Note: the PDK is modified. The flow below ran on IHP SG13G2 with a modified .lib file, in which the cells' delays, pin capacitances and power were randomly rescaled. The results are therefore not those of the original IHP SG13G2. The other PDK files (.lef, .gds, wire RC) are unchanged.

## src/rtl/node_scan_ctrl.sv

```systemverilog
// Neighbour scan: compares a node's value against four masked neighbours using one shared comparator.
// Latency: capture at start edge, one neighbour per edge; done asserts the cycle after the last evaluation.
// Backpressure: none; start is ignored unless idle, abort cancels a scan in flight without a done pulse.
module node_scan_ctrl #(
    parameter int CMP_MODE   = 0,
    parameter int EARLY_EXIT = 0
) (
    input  logic       clk,
    input  logic       rst,
    input  logic       start,
    input  logic       abort,
    input  logic [1:0] self_val,
    input  logic [1:0] nb0,
    input  logic [1:0] nb1,
    input  logic [1:0] nb2,
    input  logic [1:0] nb3,
    input  logic [3:0] nb_en,
    output logic       busy,
    output logic       done,
    output logic       out,
    output logic [1:0] hit_idx,
    output logic [2:0] hit_cnt
);

    typedef enum logic [1:0] {
        S_IDLE = 2'd0,
        S_SCAN = 2'd1,
        S_DONE = 2'd2
    } state_t;

    state_t     state;

    // Snapshot of the request; inputs may change freely once the scan starts.
    logic [1:0] cap_self;
    logic [1:0] cap_nb0;
    logic [1:0] cap_nb1;
    logic [1:0] cap_nb2;
    logic [1:0] cap_nb3;
    logic [3:0] cap_en;

    logic [1:0] idx;
    logic       acc_or;
    logic [2:0] acc_cnt;
    logic [1:0] acc_idx;

    logic [1:0] sel_nb;
    logic       cmp_hit;
    logic       hit;
    logic       nxt_or;
    logic [2:0] nxt_cnt;
    logic [1:0] nxt_idx;
    logic       last_eval;

    always_comb begin
        sel_nb = cap_nb0;
        case (idx)
            2'd0:    sel_nb = cap_nb0;
            2'd1:    sel_nb = cap_nb1;
            2'd2:    sel_nb = cap_nb2;
            default: sel_nb = cap_nb3;
        endcase
    end

    // The single comparator shared by every neighbour slot.
    always_comb begin
        cmp_hit = 1'b0;
        if (CMP_MODE == 1) begin
            cmp_hit = (cap_self == sel_nb);
        end else begin
            cmp_hit = (cap_self > sel_nb);
        end
    end

    always_comb begin
        hit       = cmp_hit & cap_en[idx];
        nxt_or    = acc_or | hit;
        nxt_cnt   = acc_cnt + {2'b00, hit};
        nxt_idx   = (hit && !acc_or) ? idx : acc_idx;
        last_eval = (idx == 2'd3) || ((EARLY_EXIT != 0) && hit);
    end

    always_ff @(posedge clk) begin
        if (!rst) begin
            state    <= S_IDLE;
            busy     <= 1'b0;
            done     <= 1'b0;
            out      <= 1'b0;
            hit_idx  <= 2'd0;
            hit_cnt  <= 3'd0;
            cap_self <= 2'd0;
            cap_nb0  <= 2'd0;
            cap_nb1  <= 2'd0;
            cap_nb2  <= 2'd0;
            cap_nb3  <= 2'd0;
            cap_en   <= 4'd0;
            idx      <= 2'd0;
            acc_or   <= 1'b0;
            acc_cnt  <= 3'd0;
            acc_idx  <= 2'd0;
        end else begin
            case (state)
                S_IDLE: begin
                    done <= 1'b0;
                    if (start) begin
                        cap_self <= self_val;
                        cap_nb0  <= nb0;
                        cap_nb1  <= nb1;
                        cap_nb2  <= nb2;
                        cap_nb3  <= nb3;
                        cap_en   <= nb_en;
                        idx      <= 2'd0;
                        acc_or   <= 1'b0;
                        acc_cnt  <= 3'd0;
                        acc_idx  <= 2'd0;
                        busy     <= 1'b1;
                        state    <= S_SCAN;
                    end
                end
                S_SCAN: begin
                    if (abort) begin
                        // Result registers keep the previous scan's outcome.
                        busy  <= 1'b0;
                        state <= S_IDLE;
                    end else begin
                        acc_or  <= nxt_or;
                        acc_cnt <= nxt_cnt;
                        acc_idx <= nxt_idx;
                        if (last_eval) begin
                            out     <= nxt_or;
                            hit_cnt <= nxt_cnt;
                            hit_idx <= nxt_idx;
                            busy    <= 1'b0;
                            done    <= 1'b1;
                            state   <= S_DONE;
                        end else begin
                            idx <= idx + 2'd1;
                        end
                    end
                end
                S_DONE: begin
                    done  <= 1'b0;
                    state <= S_IDLE;
                end
                default: begin
                    busy  <= 1'b0;
                    done  <= 1'b0;
                    state <= S_IDLE;
                end
            endcase
        end
    end

endmodule

```

## config.mk

```make
export PLATFORM = ihp-sg13g2
export DESIGN_NAME = node_scan_ctrl
export DESIGN_NICKNAME = d
export VERILOG_FILES = /design/src/rtl/node_scan_ctrl.sv
export SDC_FILE = /design/constraint.sdc
export NUM_CORES = 1
export LEC_CHECK = 0
export ABC_CLOCK_PERIOD_IN_PS = 2000
export BUFFER_PORTS_ARGS = -buffer_cell sg13g2_buf_2
export CAP_MARGIN = 10
export CORE_MARGIN = 17
export CORE_UTILIZATION = 37
export DETAILED_ROUTE_END_ITERATION = 7
export LIB_FILES = /design/modified/sg13g2_stdcell_typ_1p20V_25C.lib
export PLACE_DENSITY = 0.61
export SLEW_MARGIN = 30
export SYNTH_ARGS = -nofsm -noshare
export SYNTH_HDL_FRONTEND = slang
export SYNTH_SLANG_ARGS = --single-unit
export TNS_END_PERCENT = 50
```

## constraint.sdc

```tcl
create_clock -name clk -period 2 [get_ports clk]
set_input_delay 0.4 -clock clk [delete_from_list [all_inputs] [get_ports clk]]
set_output_delay 0.4 -clock clk [all_outputs]
set_load 0.05 [all_outputs]
```

## ihp-sg13g2_excerpts/config.mk

```make
# Excerpt of ihp-sg13g2/config.mk
# A value set with ?= is a default, which the design's own settings replace.
export DONT_USE_CELLS += \
sg13g2_lgcp_1 \
sg13g2_sighold \
sg13g2_slgcp_1 \
sg13g2_dfrbp_2
export MIN_ROUTING_LAYER    ?= Metal2
export MAX_ROUTING_LAYER    ?= Metal5
```

## ihp-sg13g2_excerpts/tech.lef

```lef
# Excerpt of ihp-sg13g2/lef/sg13g2_tech.lef
LAYER Metal1
  TYPE ROUTING ;
  DIRECTION HORIZONTAL ;
  PITCH 0.42 ;
  WIDTH 0.16 ;
END Metal1
LAYER Metal2
  TYPE ROUTING ;
  DIRECTION VERTICAL ;
  PITCH 0.48 ;
  WIDTH 0.20 ;
END Metal2
LAYER Metal3
  TYPE ROUTING ;
  DIRECTION HORIZONTAL ;
  PITCH 0.42 ;
  WIDTH 0.20 ;
END Metal3
LAYER Metal4
  TYPE ROUTING ;
  DIRECTION VERTICAL ;
  PITCH 0.48 ;
  WIDTH 0.20 ;
END Metal4
LAYER Metal5
  TYPE ROUTING ;
  DIRECTION HORIZONTAL ;
  PITCH 0.42 ;
  WIDTH 0.20 ;
END Metal5
# Excerpt of ihp-sg13g2/lef/sg13g2_stdcell.lef
SITE CoreSite
  CLASS CORE ;
  SIZE 0.48 BY 3.78 ;
END CoreSite
```

## ihp-sg13g2_excerpts/setRC.tcl

```tcl
# Excerpt of ihp-sg13g2/setRC.tcl
# kohm/um and pF/um, for estimates until the routed wires are extracted.
set_layer_rc -layer Metal2 -resistance 2.53519E-03 -capacitance 1.69121E-04
set_layer_rc -layer Metal3 -resistance 1.54329E-03 -capacitance 1.82832E-04
set_layer_rc -layer Metal4 -resistance 6.31424E-04 -capacitance 1.66454E-04
set_layer_rc -layer Metal5 -resistance 6.84051E-04 -capacitance 8.57431E-05
set_wire_rc -signal -resistance 2.07259E-03 -capacitance 1.73072E-04
set_wire_rc -clock -resistance 2.48603E-03 -capacitance 1.44812E-04
```

## ihp-sg13g2_excerpts/modified/cells.lib

```liberty
/* modified .lib (not the original values) */
/* An excerpt, not the whole library; the values are the modified ones that the flow read. Cells:
   for some kinds of gate, the type with the most instances after synthesis (run 1). Some cells of
   the worst setup path after layout (run 1) are included. Some of that path's arcs have their delay
   table, with only the index points near the path's slews and loads. Where several tables fit an
   arc's edges, the slowest sets its delay; tables that set no delay on this path are left out. The
   other tables are samples, cut to their first index points. Everything else is left out. */
/* /design/modified/sg13g2_stdcell_typ_1p20V_25C.lib (modified) */
library (sg13g2_stdcell_typ_1p20V_25C) {
  delay_model : table_lookup;
  capacitive_load_unit (1,pf);
  leakage_power_unit : "1pW";
  time_unit : "1ns";
  voltage_unit : "1V";
  input_threshold_pct_fall : 50;
  input_threshold_pct_rise : 50;
  nom_voltage : 1.2;
  output_threshold_pct_fall : 50;
  output_threshold_pct_rise : 50;
  slew_lower_threshold_pct_fall : 20;
  slew_lower_threshold_pct_rise : 20;
  slew_upper_threshold_pct_fall : 80;
  slew_upper_threshold_pct_rise : 80;
  power_lut_template (POWER_7x7ds1) {
    variable_1 : input_transition_time;
    variable_2 : total_output_net_capacitance;
  }
  lu_table_template (TIMING_DELAY_7x7ds1) {
    variable_1 : input_net_transition;
    variable_2 : total_output_net_capacitance;
  }
  power_lut_template (passive_POWER_7x1ds1) {
    variable_1 : input_transition_time;
  }
  cell (sg13g2_a21oi_1) {
    area : 9.072;
    cell_leakage_power : 140.807;
    pin (Y) {
      direction : "output";
      function : "!((A1*A2)+B1)";
      max_capacitance : 0.3;
    }
    pin (A1) {
      direction : "input";
      capacitance : 0.0030742;
      rise_capacitance : 0.00304564;
      fall_capacitance : 0.00310276;
    }
    pin (A2) {
      direction : "input";
      capacitance : 0.00311048;
      rise_capacitance : 0.00315774;
      fall_capacitance : 0.00306322;
    }
    pin (B1) {
      direction : "input";
      capacitance : 0.00293586;
      rise_capacitance : 0.00300778;
      fall_capacitance : 0.00286395;
    }
  }
  cell (sg13g2_a22oi_1) {
    area : 10.8486;
    pin (Y) {
      direction : "output";
      function : "!((A1*A2)+(B1*B2))";
      max_capacitance : 0.3;
      timing () {
        related_pin : "B2";
        timing_sense : negative_unate;
        timing_type : combinational;
        when : "(A1 * !A2)";
        cell_rise (TIMING_DELAY_7x7ds1) {
          index_1 ("0.0186, 0.0966");
          index_2 ("0.001, 0.0234");
          values ( \
            "0.0527869, 0.195795", \
            "0.0828558, 0.233985" \
          );
        }
      }
    }
    pin (A1) {
      direction : "input";
      capacitance : 0.00316568;
      rise_capacitance : 0.00314218;
      fall_capacitance : 0.00318918;
    }
    pin (A2) {
      direction : "input";
      capacitance : 0.0031576;
      rise_capacitance : 0.00321;
      fall_capacitance : 0.00310522;
    }
    pin (B1) {
      direction : "input";
      capacitance : 0.00309863;
      rise_capacitance : 0.00323855;
      fall_capacitance : 0.00295871;
    }
    pin (B2) {
      direction : "input";
      capacitance : 0.0030757;
      rise_capacitance : 0.00314037;
      fall_capacitance : 0.00301104;
    }
  }
  cell (sg13g2_and2_1) {
    area : 9.072;
    cell_leakage_power : 199.535;
    pin (X) {
      direction : "output";
      function : "(A*B)";
      max_capacitance : 0.3;
      timing () {
        related_pin : "B";
        timing_sense : positive_unate;
        timing_type : combinational;
        cell_fall (TIMING_DELAY_7x7ds1) {
          index_1 ("0.0966, 0.174");
          index_2 ("0.001, 0.0234");
          values ( \
            "0.106129, 0.168969", \
            "0.13174, 0.196048" \
          );
        }
      }
      internal_power () {
        related_pin : "B";
        rise_power (POWER_7x7ds1) {
          index_1 ("0.0186, 0.0966");
          index_2 ("0.001, 0.0234, 0.039");
          values ( \
            "0.0109659, 0.0115307, 0.011534", \
            "0.0106199, 0.0111255, 0.0112607" \
          );
        }
      }
    }
    pin (A) {
      direction : "input";
      capacitance : 0.00221203;
      rise_capacitance : 0.0022136;
      fall_capacitance : 0.00221044;
    }
    pin (B) {
      direction : "input";
      capacitance : 0.00220642;
      rise_capacitance : 0.00225286;
      fall_capacitance : 0.00215998;
    }
  }
  cell (sg13g2_buf_1) {
    area : 7.2576;
    cell_leakage_power : 119.142;
    pin (X) {
      direction : "output";
      function : "A";
      max_capacitance : 0.3;
      timing () {
        related_pin : "A";
        timing_sense : positive_unate;
        timing_type : combinational;
        cell_rise (TIMING_DELAY_7x7ds1) {
          index_1 ("0.0966, 0.174, 0.3294");
          index_2 ("0.001, 0.0234, 0.039");
          values ( \
            "0.116164, 0.208919, 0.270025", \
            "0.145303, 0.239091, 0.30008", \
            "0.186071, 0.283786, 0.34466" \
          );
        }
      }
    }
    pin (A) {
      direction : "input";
      capacitance : 0.00203705;
      rise_capacitance : 0.00206346;
      fall_capacitance : 0.00201065;
    }
  }
  cell (sg13g2_dfrbpq_1) {
    area : 48.9888;
    cell_leakage_power : 1112.92;
    pin (Q) {
      direction : "output";
      function : "IQ";
      max_capacitance : 0.3;
      timing () {
        related_pin : "CLK";
        timing_sense : non_unate;
        timing_type : rising_edge;
        cell_rise (TIMING_DELAY_7x7ds1) {
          index_1 ("0.0186, 0.0966, 0.174");
          index_2 ("0.039, 0.0648");
          values ( \
            "0.278116, 0.353579", \
            "0.318291, 0.393378", \
            "0.345105, 0.420181" \
          );
        }
      }
    }
    pin (CLK) {
      direction : "input";
      capacitance : 0.00232653;
      rise_capacitance : 0.00249425;
      fall_capacitance : 0.00213085;
      internal_power () {
        rise_power (passive_POWER_7x1ds1) {
          index_1 ("0.0186, 0.0966, 0.174");
          values ( \
            "0.0166807, 0.0160974, 0.0161372" \
          );
        }
      }
    }
    pin (D) {
      direction : "input";
      capacitance : 0.00119248;
      rise_capacitance : 0.00118401;
      fall_capacitance : 0.00120096;
    }
    pin (RESET_B) {
      direction : "input";
      capacitance : 0.00427279;
      rise_capacitance : 0.00428114;
      fall_capacitance : 0.00426584;
    }
    ff (IQ,IQN) {
      clear : "RESET_B'";
      clocked_on : "CLK";
      next_state : "D";
    }
  }
  cell (sg13g2_inv_1) {
    area : 5.4432;
    cell_leakage_power : 136.717;
    pin (Y) {
      direction : "output";
      function : "!(A)";
      max_capacitance : 0.3;
      timing () {
        related_pin : "A";
        timing_sense : negative_unate;
        timing_type : combinational;
        cell_rise (TIMING_DELAY_7x7ds1) {
          index_1 ("0.0186, 0.0966, 0.174");
          index_2 ("0.001, 0.0234");
          values ( \
            "0.0376334, 0.155361", \
            "0.0728951, 0.233104", \
            "0.0905105, 0.294685" \
          );
        }
      }
    }
    pin (A) {
      direction : "input";
      capacitance : 0.00206456;
      rise_capacitance : 0.00210182;
      fall_capacitance : 0.00202731;
    }
  }
  cell (sg13g2_mux2_1) {
    area : 18.144;
    cell_leakage_power : 278.363;
    pin (X) {
      direction : "output";
      function : "(!S*A0)+(S*A1)";
      max_capacitance : 0.3;
      internal_power () {
        related_pin : "S";
        rise_power (POWER_7x7ds1) {
          index_1 ("0.0186, 0.0966, 0.174");
          index_2 ("0.001, 0.0234");
          values ( \
            "0.00807833, 0.00841706", \
            "0.00799703, 0.00831859", \
            "0.00796926, 0.00822781" \
          );
        }
      }
    }
    pin (A0) {
      direction : "input";
      capacitance : 0.00239127;
      rise_capacitance : 0.00242779;
      fall_capacitance : 0.00235475;
    }
    pin (A1) {
      direction : "input";
      capacitance : 0.00248076;
      rise_capacitance : 0.00251713;
      fall_capacitance : 0.0024444;
    }
    pin (S) {
      direction : "input";
      capacitance : 0.00434327;
      rise_capacitance : 0.00438307;
      fall_capacitance : 0.00430347;
    }
  }
  cell (sg13g2_mux4_1) {
    area : 38.1024;
    pin (X) {
      direction : "output";
      function : "(A0*(!S0*!S1))+(A1*(S0*!S1))+(A2*(!S0*S1))+(A3*(S0*S1))";
      max_capacitance : 0.3;
      timing () {
        related_pin : "S0";
        timing_sense : negative_unate;
        timing_type : combinational;
        when : "(A2 * !A3 * S1)";
        cell_fall (TIMING_DELAY_7x7ds1) {
          index_1 ("0.174, 0.3294, 0.6408");
          index_2 ("0.001, 0.0234, 0.039");
          values ( \
            "0.394721, 0.517408, 0.57805", \
            "0.451209, 0.573605, 0.634001", \
            "0.535601, 0.658405, 0.7186" \
          );
        }
      }
    }
    pin (A0) {
      direction : "input";
      capacitance : 0.00239286;
      rise_capacitance : 0.00243026;
      fall_capacitance : 0.00235547;
    }
    pin (A1) {
      direction : "input";
      capacitance : 0.00237338;
      rise_capacitance : 0.00240847;
      fall_capacitance : 0.00233829;
    }
    pin (A2) {
      direction : "input";
      capacitance : 0.0023917;
      rise_capacitance : 0.00242761;
      fall_capacitance : 0.0023558;
    }
    pin (A3) {
      direction : "input";
      capacitance : 0.00244482;
      rise_capacitance : 0.00247972;
      fall_capacitance : 0.00240991;
    }
    pin (S0) {
      direction : "input";
      capacitance : 0.00709395;
      rise_capacitance : 0.00845437;
      fall_capacitance : 0.00573353;
    }
    pin (S1) {
      direction : "input";
      capacitance : 0.00431552;
      rise_capacitance : 0.00436304;
      fall_capacitance : 0.00426801;
    }
  }
  cell (sg13g2_nand2_1) {
    area : 7.2576;
    cell_leakage_power : 168.178;
    pin (Y) {
      direction : "output";
      function : "!(A*B)";
      max_capacitance : 0.3;
      timing () {
        related_pin : "A";
        timing_sense : negative_unate;
        timing_type : combinational;
        cell_rise (TIMING_DELAY_7x7ds1) {
          index_1 ("0.0186, 0.0966");
          index_2 ("0.001, 0.0234, 0.039");
          values ( \
            "0.0265801, 0.101627, 0.152212", \
            "0.0511356, 0.15153, 0.20392" \
          );
        }
      }
    }
    pin (A) {
      direction : "input";
      capacitance : 0.00239532;
      rise_capacitance : 0.00242994;
      fall_capacitance : 0.0023607;
    }
    pin (B) {
      direction : "input";
      capacitance : 0.00247184;
      rise_capacitance : 0.0025697;
      fall_capacitance : 0.00237397;
    }
  }
  cell (sg13g2_nor2_1) {
    area : 7.2576;
    cell_leakage_power : 123.556;
    pin (Y) {
      direction : "output";
      function : "!(A+B)";
      max_capacitance : 0.3;
      timing () {
        related_pin : "A";
        timing_sense : negative_unate;
        timing_type : combinational;
        cell_rise (TIMING_DELAY_7x7ds1) {
          index_1 ("0.0186, 0.0966");
          index_2 ("0.001, 0.0234");
          values ( \
            "0.0629219, 0.259375", \
            "0.0984159, 0.30606" \
          );
        }
      }
    }
    pin (A) {
      direction : "input";
      capacitance : 0.00264539;
      rise_capacitance : 0.0026206;
      fall_capacitance : 0.00267019;
    }
    pin (B) {
      direction : "input";
      capacitance : 0.00253958;
      rise_capacitance : 0.00260371;
      fall_capacitance : 0.00247545;
    }
  }
  cell (sg13g2_o21ai_1) {
    area : 9.072;
    cell_leakage_power : 195.026;
    pin (Y) {
      direction : "output";
      function : "!((A1+A2)*B1)";
      max_capacitance : 0.3;
      timing () {
        related_pin : "A1";
        timing_sense : negative_unate;
        timing_type : combinational;
        cell_rise (TIMING_DELAY_7x7ds1) {
          index_1 ("0.0186, 0.0966");
          index_2 ("0.001, 0.0234, 0.039");
          values ( \
            "0.0701836, 0.234808, 0.347533", \
            "0.100116, 0.268834, 0.381856" \
          );
        }
      }
    }
    pin (A1) {
      direction : "input";
      capacitance : 0.00313554;
      rise_capacitance : 0.00322169;
      fall_capacitance : 0.0030494;
    }
    pin (A2) {
      direction : "input";
      capacitance : 0.00310676;
      rise_capacitance : 0.00328061;
      fall_capacitance : 0.0029329;
    }
    pin (B1) {
      direction : "input";
      capacitance : 0.00298496;
      rise_capacitance : 0.00306865;
      fall_capacitance : 0.00290127;
    }
  }
  cell (sg13g2_or4_1) {
    area : 14.5152;
    cell_leakage_power : 147.69;
    pin (X) {
      direction : "output";
      function : "(A+B+C+D)";
      max_capacitance : 0.3;
      timing () {
        related_pin : "A";
        timing_sense : positive_unate;
        timing_type : combinational;
        cell_rise (TIMING_DELAY_7x7ds1) {
          index_1 ("0.0186, 0.0966");
          index_2 ("0.001, 0.0234, 0.039");
          values ( \
            "0.10808, 0.219506, 0.290202", \
            "0.177008, 0.288189, 0.358909" \
          );
        }
      }
    }
    pin (A) {
      direction : "input";
      capacitance : 0.00284664;
      rise_capacitance : 0.00286112;
      fall_capacitance : 0.00283215;
    }
    pin (B) {
      direction : "input";
      capacitance : 0.00274687;
      rise_capacitance : 0.00278548;
      fall_capacitance : 0.00270827;
    }
    pin (C) {
      direction : "input";
      capacitance : 0.00271083;
      rise_capacitance : 0.00276691;
      fall_capacitance : 0.00265476;
    }
    pin (D) {
      direction : "input";
      capacitance : 0.00262052;
      rise_capacitance : 0.00273523;
      fall_capacitance : 0.00250581;
    }
  }
  cell (sg13g2_tiehi) {
    area : 7.2576;
    cell_leakage_power : 90.0025;
    pin (L_HI) {
      direction : "output";
      function : "1";
    }
  }
  cell (sg13g2_xnor2_1) {
    area : 14.5152;
    cell_leakage_power : 227.877;
    pin (Y) {
      direction : "output";
      function : "!(A^B)";
      max_capacitance : 0.3;
      timing () {
        related_pin : "B";
        timing_sense : positive_unate;
        timing_type : combinational;
        when : "A";
        cell_rise (TIMING_DELAY_7x7ds1) {
          index_1 ("0.174, 0.3294");
          index_2 ("0.001, 0.0234");
          values ( \
            "0.146015, 0.229085", \
            "0.1822, 0.268266" \
          );
        }
      }
    }
    pin (A) {
      direction : "input";
      capacitance : 0.00466609;
      rise_capacitance : 0.00469363;
      fall_capacitance : 0.00463854;
    }
    pin (B) {
      direction : "input";
      capacitance : 0.0042233;
      rise_capacitance : 0.00424098;
      fall_capacitance : 0.00420562;
    }
  }
}
```

The following results are with the modified .lib, not the original.
* Cells and area after synthesis (run 1), for the excerpt's cell types
** Instances and area
- dfrbpq_1 :: count 32, area of all instances 1567.6 um2
- and2_1 :: count 21, area of all instances 190.5 um2
- o21ai_1 :: count 17, area of all instances 154.2 um2
- mux2_1 :: count 15, area of all instances 272.2 um2
- a21oi_1 :: count 9, area of all instances 81.6 um2
- inv_1 :: count 9, area of all instances 49.0 um2
- nand2_1 :: count 8, area of all instances 58.1 um2
- nor2_1 :: count 8, area of all instances 58.1 um2
- buf_1 :: count 5, area of all instances 36.3 um2
- a22oi_1 :: count 4, area of all instances 43.4 um2
- mux4_1 :: count 2, area of all instances 76.2 um2
- xnor2_1 :: count 2, area of all instances 29.0 um2
- or4_1 :: count 1, area of all instances 14.5 um2
- tiehi :: count 1, area of all instances 7.3 um2
- other types (16) :: count 32, area of all instances 388.3 um2
- all cells :: count 166, area of all instances 3026.3 um2

* Slew, load and delay along the final worst setup path (run 1)
With extracted wires. A load is pins plus wire; the timer also models wire resistance, so a delay can differ from the table's value at that load.
** Start of the path
- Kind :: register -> register
- Launch clock arrival :: 0.3121 ns
** Arcs
- dfrbpq_1 :: arc CLK->Q, transitions rise->rise, input wire delay 0.0000 ns, input slew 0.0509 ns, load 0.0473 pF, cell delay 0.3184 ns
- mux4_1 :: arc S0->X, transitions rise->fall, input wire delay 0.0013 ns, input slew 0.2062 ns, load 0.0194 pF, cell delay 0.5071 ns
- and2_1 :: arc B->X, transitions fall->fall, input wire delay 0.0002 ns, input slew 0.1420 ns, load 0.0035 pF, cell delay 0.1284 ns
- a22oi_1 :: arc B2->Y, transitions fall->rise, input wire delay 0.0000 ns, input slew 0.0281 ns, load 0.0175 pF, cell delay 0.1624 ns
- buf_1 :: arc A->X, transitions rise->rise, input wire delay 0.0002 ns, input slew 0.2068 ns, load 0.0291 pF, cell delay 0.2705 ns
- xnor2_1 :: arc B->Y, transitions rise->rise, input wire delay 0.0003 ns, input slew 0.1752 ns, load 0.0048 pF, cell delay 0.1604 ns
- a21oi_1 :: arc A2->Y, transitions rise->fall, input wire delay 0.0001 ns, input slew 0.1113 ns, load 0.0020 pF, cell delay 0.0873 ns
** At the end point
- Data arrival time :: 1.9488 ns
- Data required time :: 2.1834 ns
- Setup slack :: 0.2346 ns

The following results are with the modified .lib, not the original.
==> metrics.yaml, run 1 <==
status: "finished clean"
root_buffer: "buf_4"
arrival_ns: 1.95
cts_max_path_buffers: 2
synth.area.top_cells: "dfrbpq_1 (52%), mux2_1 (9.0%), and2_1 (6.3%)"
initial_core_util_pct: 38.8
coreArea_um2: 7800
hp-class: "in2reg"
fmax_ghz: 0.566
drt_iter0_drc: 65
route.metal4.wl_um: 42
gp_congestion: 0.483
synth_seq_area_share_pct: 51.8
endpoint_kind: "flip-flop"
path_cells: "mux4_1, and2_1, a22oi_1, buf_1, xnor2_1, a21oi_1"
synthTopCellsByCount: "dfrbpq_1 (32), and2_1 (21), o21ai_1 (17)"
dpl_worst_slack_ns: 0.227
std_cell_rows: 23
ir_drop_mv: 6.97
wl_metal2_um: 2340
metal3_length_um: 2220
post-cts-setup-buffers: 0
post-route-drc-count: 0
fillCellCount: 484
ios: 26
power.density_nw_per_um2: 487
synth_top_area_share_pct: 51.8
critPathKind: "reg2reg"
cp-start-kind: "flip-flop"
fanout_violations: 0
synth.avg_cell_area_um2: 18.2
cts-resized-gates: 0
grt_max_degree: 9
critPathMaxFanout: 8
die_height_um: 124
place_inst: 222
synth_top_cell_by_area: "dfrbpq_1"
max_slew_margin_pct: 84.9
clkLatencyLatePin_ns: 0.32
grt_pass1_vias: 1311
totalWireLength_um: 4600
synth_warnings: 1
period_share_pct: 88.3
wl_per_cell_um: 19.9
leakagePower_nw: 432
drt-vias-per-instance: 5.28
final_nets: 251
drive_above_1_share_pct: 16.9
slowest_delay_ns: 0.51
antenna_found_initial: 0
multi_input_area_um2: 1270
numPortBuffers: 25
clock-sinks: 32
finalInstanceArea_um2: 3560
rsz0062_at_grt: "no"
vias: 1220
die_area_um2: 15500
drv_slew: 0
netlist_area_um2: 3030
register_area_um2: 1570
cap_violations: 0
finalSetupViolations: 0
place_area_um2: 3430
worst_slack_ns: 0.235
cp_slowest_cell: "mux4_1"
final_antenna_net_count: 0
track_usage_pct: 4.62
dr.pass1.iters: 4
die_w_um: 124
postSynthCellCount: 166
cts_buffers: 9
fin_tns_setup_ns: 0
worst_slew_pin_slew_ns: 0.379
cts-htree-levels: 3
ys.flop_type: "dfrbpq_1"
fin_skew_ns: 0.00760
dp_hpwl_um: 3600
nWellTaps: 0
clkTransAtPathRegs_ns: 0.06
grt.overflow.total: 0
crit_required_ns: 2.18
diodes: 0
min_period_ns: 1.77
ctsHoldBuffers: 0
cts_tree: "done"
area_delta_synth_final_pct: 17.7
hold_viol_final: 0
postLayoutCoreUtil_pct: 45.6
yosys.cell_types.count: 30
ys_seq_elements: 32
post-synth-top-count-cell: "dfrbpq_1"
fin_total_pwr_mw: 1.73
grt_pass1_wl_um: 7760
final_cells: 231
timing.hold.ws_ns: 0.329
ff2ff_setup_slack_ns: 0.23
## logic make-up (layout without fill, tap and decap cells)
kind of cell,after synthesis,in the layout,share of synthesized area [%]
flops,32,32,51.8
buf+inv,18,52,5.88
xor+xnor,2,2,0.959
other cells,1,32,0.240
simple gates,65,65,19.9
compound gates,31,31,9.71
mux,17,17,11.5
## per-layer routing
layer	vias up	part of all wire, %	track usage, %
Metal1	695	-	-
Metal2	519	51	11.3
Metal3	6	48	7.56
Metal4	0	0.91	0.0613
Metal5	-	0	0
## power by group
part	internal (mW)	total [mW]	switching (mW)
combinational	0.0502	0.0901	0.0400
sequential	1.34	1.35	0.00907
clock	0.161	0.291	0.130
## path summary, 6_finish.rpt
path	start	endpoint	depth (start not counted)
worst min register to register	hit_idx[1]	hit_idx[1]	2
worst max register to register	idx[0]	hit_cnt[0]	6
worst min-delay path	rst	hit_idx[1]	3
worst max-delay path	idx[0]	hit_cnt[0]	6
## area by class of cell
class / instances / share of cell area, %
clock buffer: 9 / 3.67
inverter: 9 / 1.38
multi-input combinational: 115 / 35.8
sequential: 32 / 44.0
tie: 32 / 6.52
timing repair buffer: 34 / 8.66
## cell usage in the layout (no fill, tap or decap), drive strengths merged
master / n
tiehi: 32
nand2b: 5
xnor2: 2
o21ai: 17
nor3: 7
mux2: 15
a22oi: 4
and3: 1
buf: 43
inv: 9
a21oi: 10
nor2b: 5
dfrbpq: 32
nand2: 8
and4: 1
nand4: 3
nor2: 9
and2: 21
nand3b: 2
or4: 1
nand3: 2
mux4: 2
## worst max-delay path: cells and delay by family (launching register included)
| kind | cells | cell delay [ns] |
|---|---|---|
| and+or+nand+nor | 1 | 0.13 |
| DFF | 1 | 0.32 |
| muxes | 1 | 0.51 |
| AOI/OAI and AO/OA | 2 | 0.25 |
| buffers and inverters | 1 | 0.27 |
| xor gates and xnor gates | 1 | 0.16 |
## sequential cells by signal, summed over array words and instances, names as in the netlist
name	flops
acc_idx	2
cap_nb2	2
state	2
cap_self	2
cap_nb1	2
cap_nb3	2
acc_cnt	3
done	1
busy	1
hit_idx	2
cap_nb0	2
cap_en	4
out	1
acc_or	1
hit_cnt	3
idx	2
Power figures use the tool's default switching activity.
==> inputs of run 2 (changes only) <==
ABC_CLOCK_PERIOD_IN_PS = 1710   (was 2000)
clock period = 1.71 ns   (was 2 ns; I/O delays follow)
The following results are with the modified .lib, not the original.
==> run 2 against run 1 <==
Effect of this change: critical path depth unchanged; combinational power rose by 20%; clock power up 18%; sequential power is 17% higher; largest power group unchanged.
==> metrics.yaml, run 2 (synthesized netlist as in run 1, its figures left out) <==
postLayoutCoreUtil_pct: 46.6  # was 45.6%
dr.pass1.iters: 4  # unchanged
gp_congestion: 0.475  # was 0.483
leakagePower_nw: 424  # was 432 nW
switching_share_pct: 10.5  # was 10.3%
worst_slew_pin_slew_ns: 0.248  # was 0.379 ns
cp_top_family: "multiplexers"  # unchanged
critPathKind: "reg2reg"  # unchanged
track_usage_pct: 4.56  # was 4.62%
drv_slew: 0  # unchanged
timing.hold.ws_ns: 0.330  # was 0.329 ns
top_register: "cap_en"  # unchanged
internal_power_mw: 1.82  # was 1.55 mW
fillCellCount: 482  # was 484
rr_startpoint: "idx[0]"  # unchanged
power.density_nw_per_um2: 559  # was 487 nW/um2
slowest_delay_ns: 0.40  # was 0.51 ns
grt_max_degree: 9  # unchanged
coreArea_um2: 7800  # unchanged
clkLatencyLatePin_ns: 0.32  # about the same
std_cell_rows: 23  # unchanged
final_nets: 260  # was 251
dp_hpwl_um: 3590  # was 3600 um
diodes: 0  # unchanged
drive_above_1_share_pct: 17.9  # was 16.9%
reg2reg_depth: 6  # unchanged
cts_buffers: 9  # unchanged
grt_pass1_wl_um: 7560  # was 7760 um
hp-class: "in2reg"  # unchanged
vias: 1214  # was 1,220
ios: 26  # unchanged
totalWireLength_um: 4650  # was 4600 um
cts_tree: "done"  # unchanged
cp-start-kind: "flip-flop"  # unchanged
drt-vias-per-instance: 5.06  # was 5.28
crit_required_ns: 1.91  # was 2.18 ns
endpoint_kind: "flip-flop"  # unchanged
root_buffer: "buf_4"  # unchanged
fin_skew_ns: 0.00715  # was 0.00760 ns
die_area_um2: 15500  # unchanged
fanout_violations: 0  # unchanged
post-route-drc-count: 0  # unchanged
hold_viol_final: 0  # unchanged
place_area_um2: 3480  # was 3430 um2
p_switching_uw: 213  # was 179 uW
clock-sinks: 32  # unchanged
finalInstanceArea_um2: 3640  # was 3560 um2
reg_top3: "cap_en x4, acc_cnt x3, hit_cnt x3"  # unchanged
finalSetupViolations: 0  # unchanged
status: "finished clean"  # unchanged
initial_core_util_pct: 38.8  # unchanged
numPortBuffers: 25  # unchanged
ctsHoldBuffers: 0  # unchanged
max_slew_margin_pct: 90.1  # was 84.9%
fin_total_pwr_mw: 2.03  # was 1.73 mW
cp_slowest_cell: "mux4_1"  # unchanged
worst_setup_path_startpoint: "idx[0]"  # unchanged
place_inst: 228  # was 222
crit_cells: 6  # unchanged
final_cells: 240  # was 231
antenna_found_initial: 0  # unchanged
nWellTaps: 0  # unchanged
path_cells: "mux4_1, a21oi_2, a22oi_1, buf_1, or4_1, nand3_1"  # was mux4_1, and2_1, a22oi_1, buf_1, xnor2_1, a21oi_1
dpl_worst_slack_ns: 0.0752  # was 0.227 ns
final_common_cell: "tiehi"
p_comb_share_pct: 5.3  # was 5.2%
period_share_pct: 91.8  # was 88.3%
grt.overflow.total: 0  # unchanged
critPathMaxFanout: 8  # unchanged
r2r-end: "acc_idx[1]"  # was hit_cnt[0]
ir_drop_mv: 2.81  # was 6.97 mV
die_w_um: 124  # unchanged
cap_violations: 0  # unchanged
largest_register_ffs: 4  # unchanged
fmax_ghz: 0.637  # was 0.566 GHz
power_frac_clock_pct: 16.9  # was 16.8%
drt_iter0_drc: 59  # was 65
rsz0062_at_grt: "no"  # unchanged
die_height_um: 124  # unchanged
cts-htree-levels: 3  # unchanged
crit_buf_inv: 1  # unchanged
clkTransAtPathRegs_ns: 0.05  # was 0.06 ns
cts_max_path_buffers: 2  # unchanged
grt_pass1_vias: 1300  # was 1,311
worst_slack_ns: 0.141  # was 0.235 ns
fin_tns_setup_ns: 0  # unchanged
mostFrequentLayoutCells: "tiehi (32), dfrbpq_1 (31), buf_2 (27)"  # was dfrbpq_1 (32), tiehi (32), buf_2 (25)
area_delta_synth_final_pct: 20.1  # was 17.7%
wl_per_cell_um: 19.4  # was 19.9 um
arrival_ns: 1.77  # was 1.95 ns
min_period_ns: 1.57  # was 1.77 ns
crit_end: "acc_idx[1]"  # was hit_cnt[0]
seq_power_share_pct: 77.8  # was 78.0%
ff2ff_setup_slack_ns: 0.14  # was 0.23 ns
final_antenna_net_count: 0  # unchanged
## run 2: worst min-delay path by stage
| stage | from | endpoint | slack (ns) | cells past startpoint |
|---|---|---|---|---|
| after floorplan | acc_idx[1] | acc_idx[1] | 0.31 | 2 |
| after global placement | acc_idx[1] | acc_idx[1] | 0.33 | 2 |
| after detailed placement | done | done | 0.33 | 2 |
| after CTS | rst | idx[1] | 0.32 | 3 |
| after global routing | rst | acc_or | 0.32 | 3 |
| final | rst | idx[1] | 0.33 | 3 |
## run 2: final cells by class
cell class                      instances  area [um2]  area share [%]
Inverter                                9        49.0            1.35
Clock buffer                            9         131            3.59
Sequential cell                        32        1570            43.2
Timing Repair Buffer                   43         377            10.4
Tie cell                               32         232            6.39
Multi-Input combinational cell        115        1280            35.1
## run 2: what timing repair did
action                                  in CTS  in global routing
resized for setup                            0                  3
hold endpoints to repair                     0                  0
setup buffers                                0                  3
endpoints found under the setup margin       0                 10
## run 2: layer usage
layer	track usage, %	wire length, um	vias to the layer above
Metal1	-	-	713
Metal2	11.4	2460	493
Metal3	7.36	2150	8
Metal4	0	45	0
Metal5	0	0	-
## run 2: worst reg2reg max path: stages, from the launching register on
cell and delay (ns):
dfrbpq_2 0.26, mux4_1 0.40, a21oi_2 0.12, a22oi_1 0.17, buf_1 0.15, or4_1 0.29
nand3_1 0.07
## run 2: power by group through the flow
stage                     clock network (mW)  logic [mW]  registers [mW]
after global routing                   0.388       0.121            1.58
after global placement                     0       0.106            1.60
after CTS                              0.355       0.108            1.58
final                                  0.343       0.108            1.58
after detailed placement                   0       0.107            1.60
after floorplan                            0      0.0803            1.60
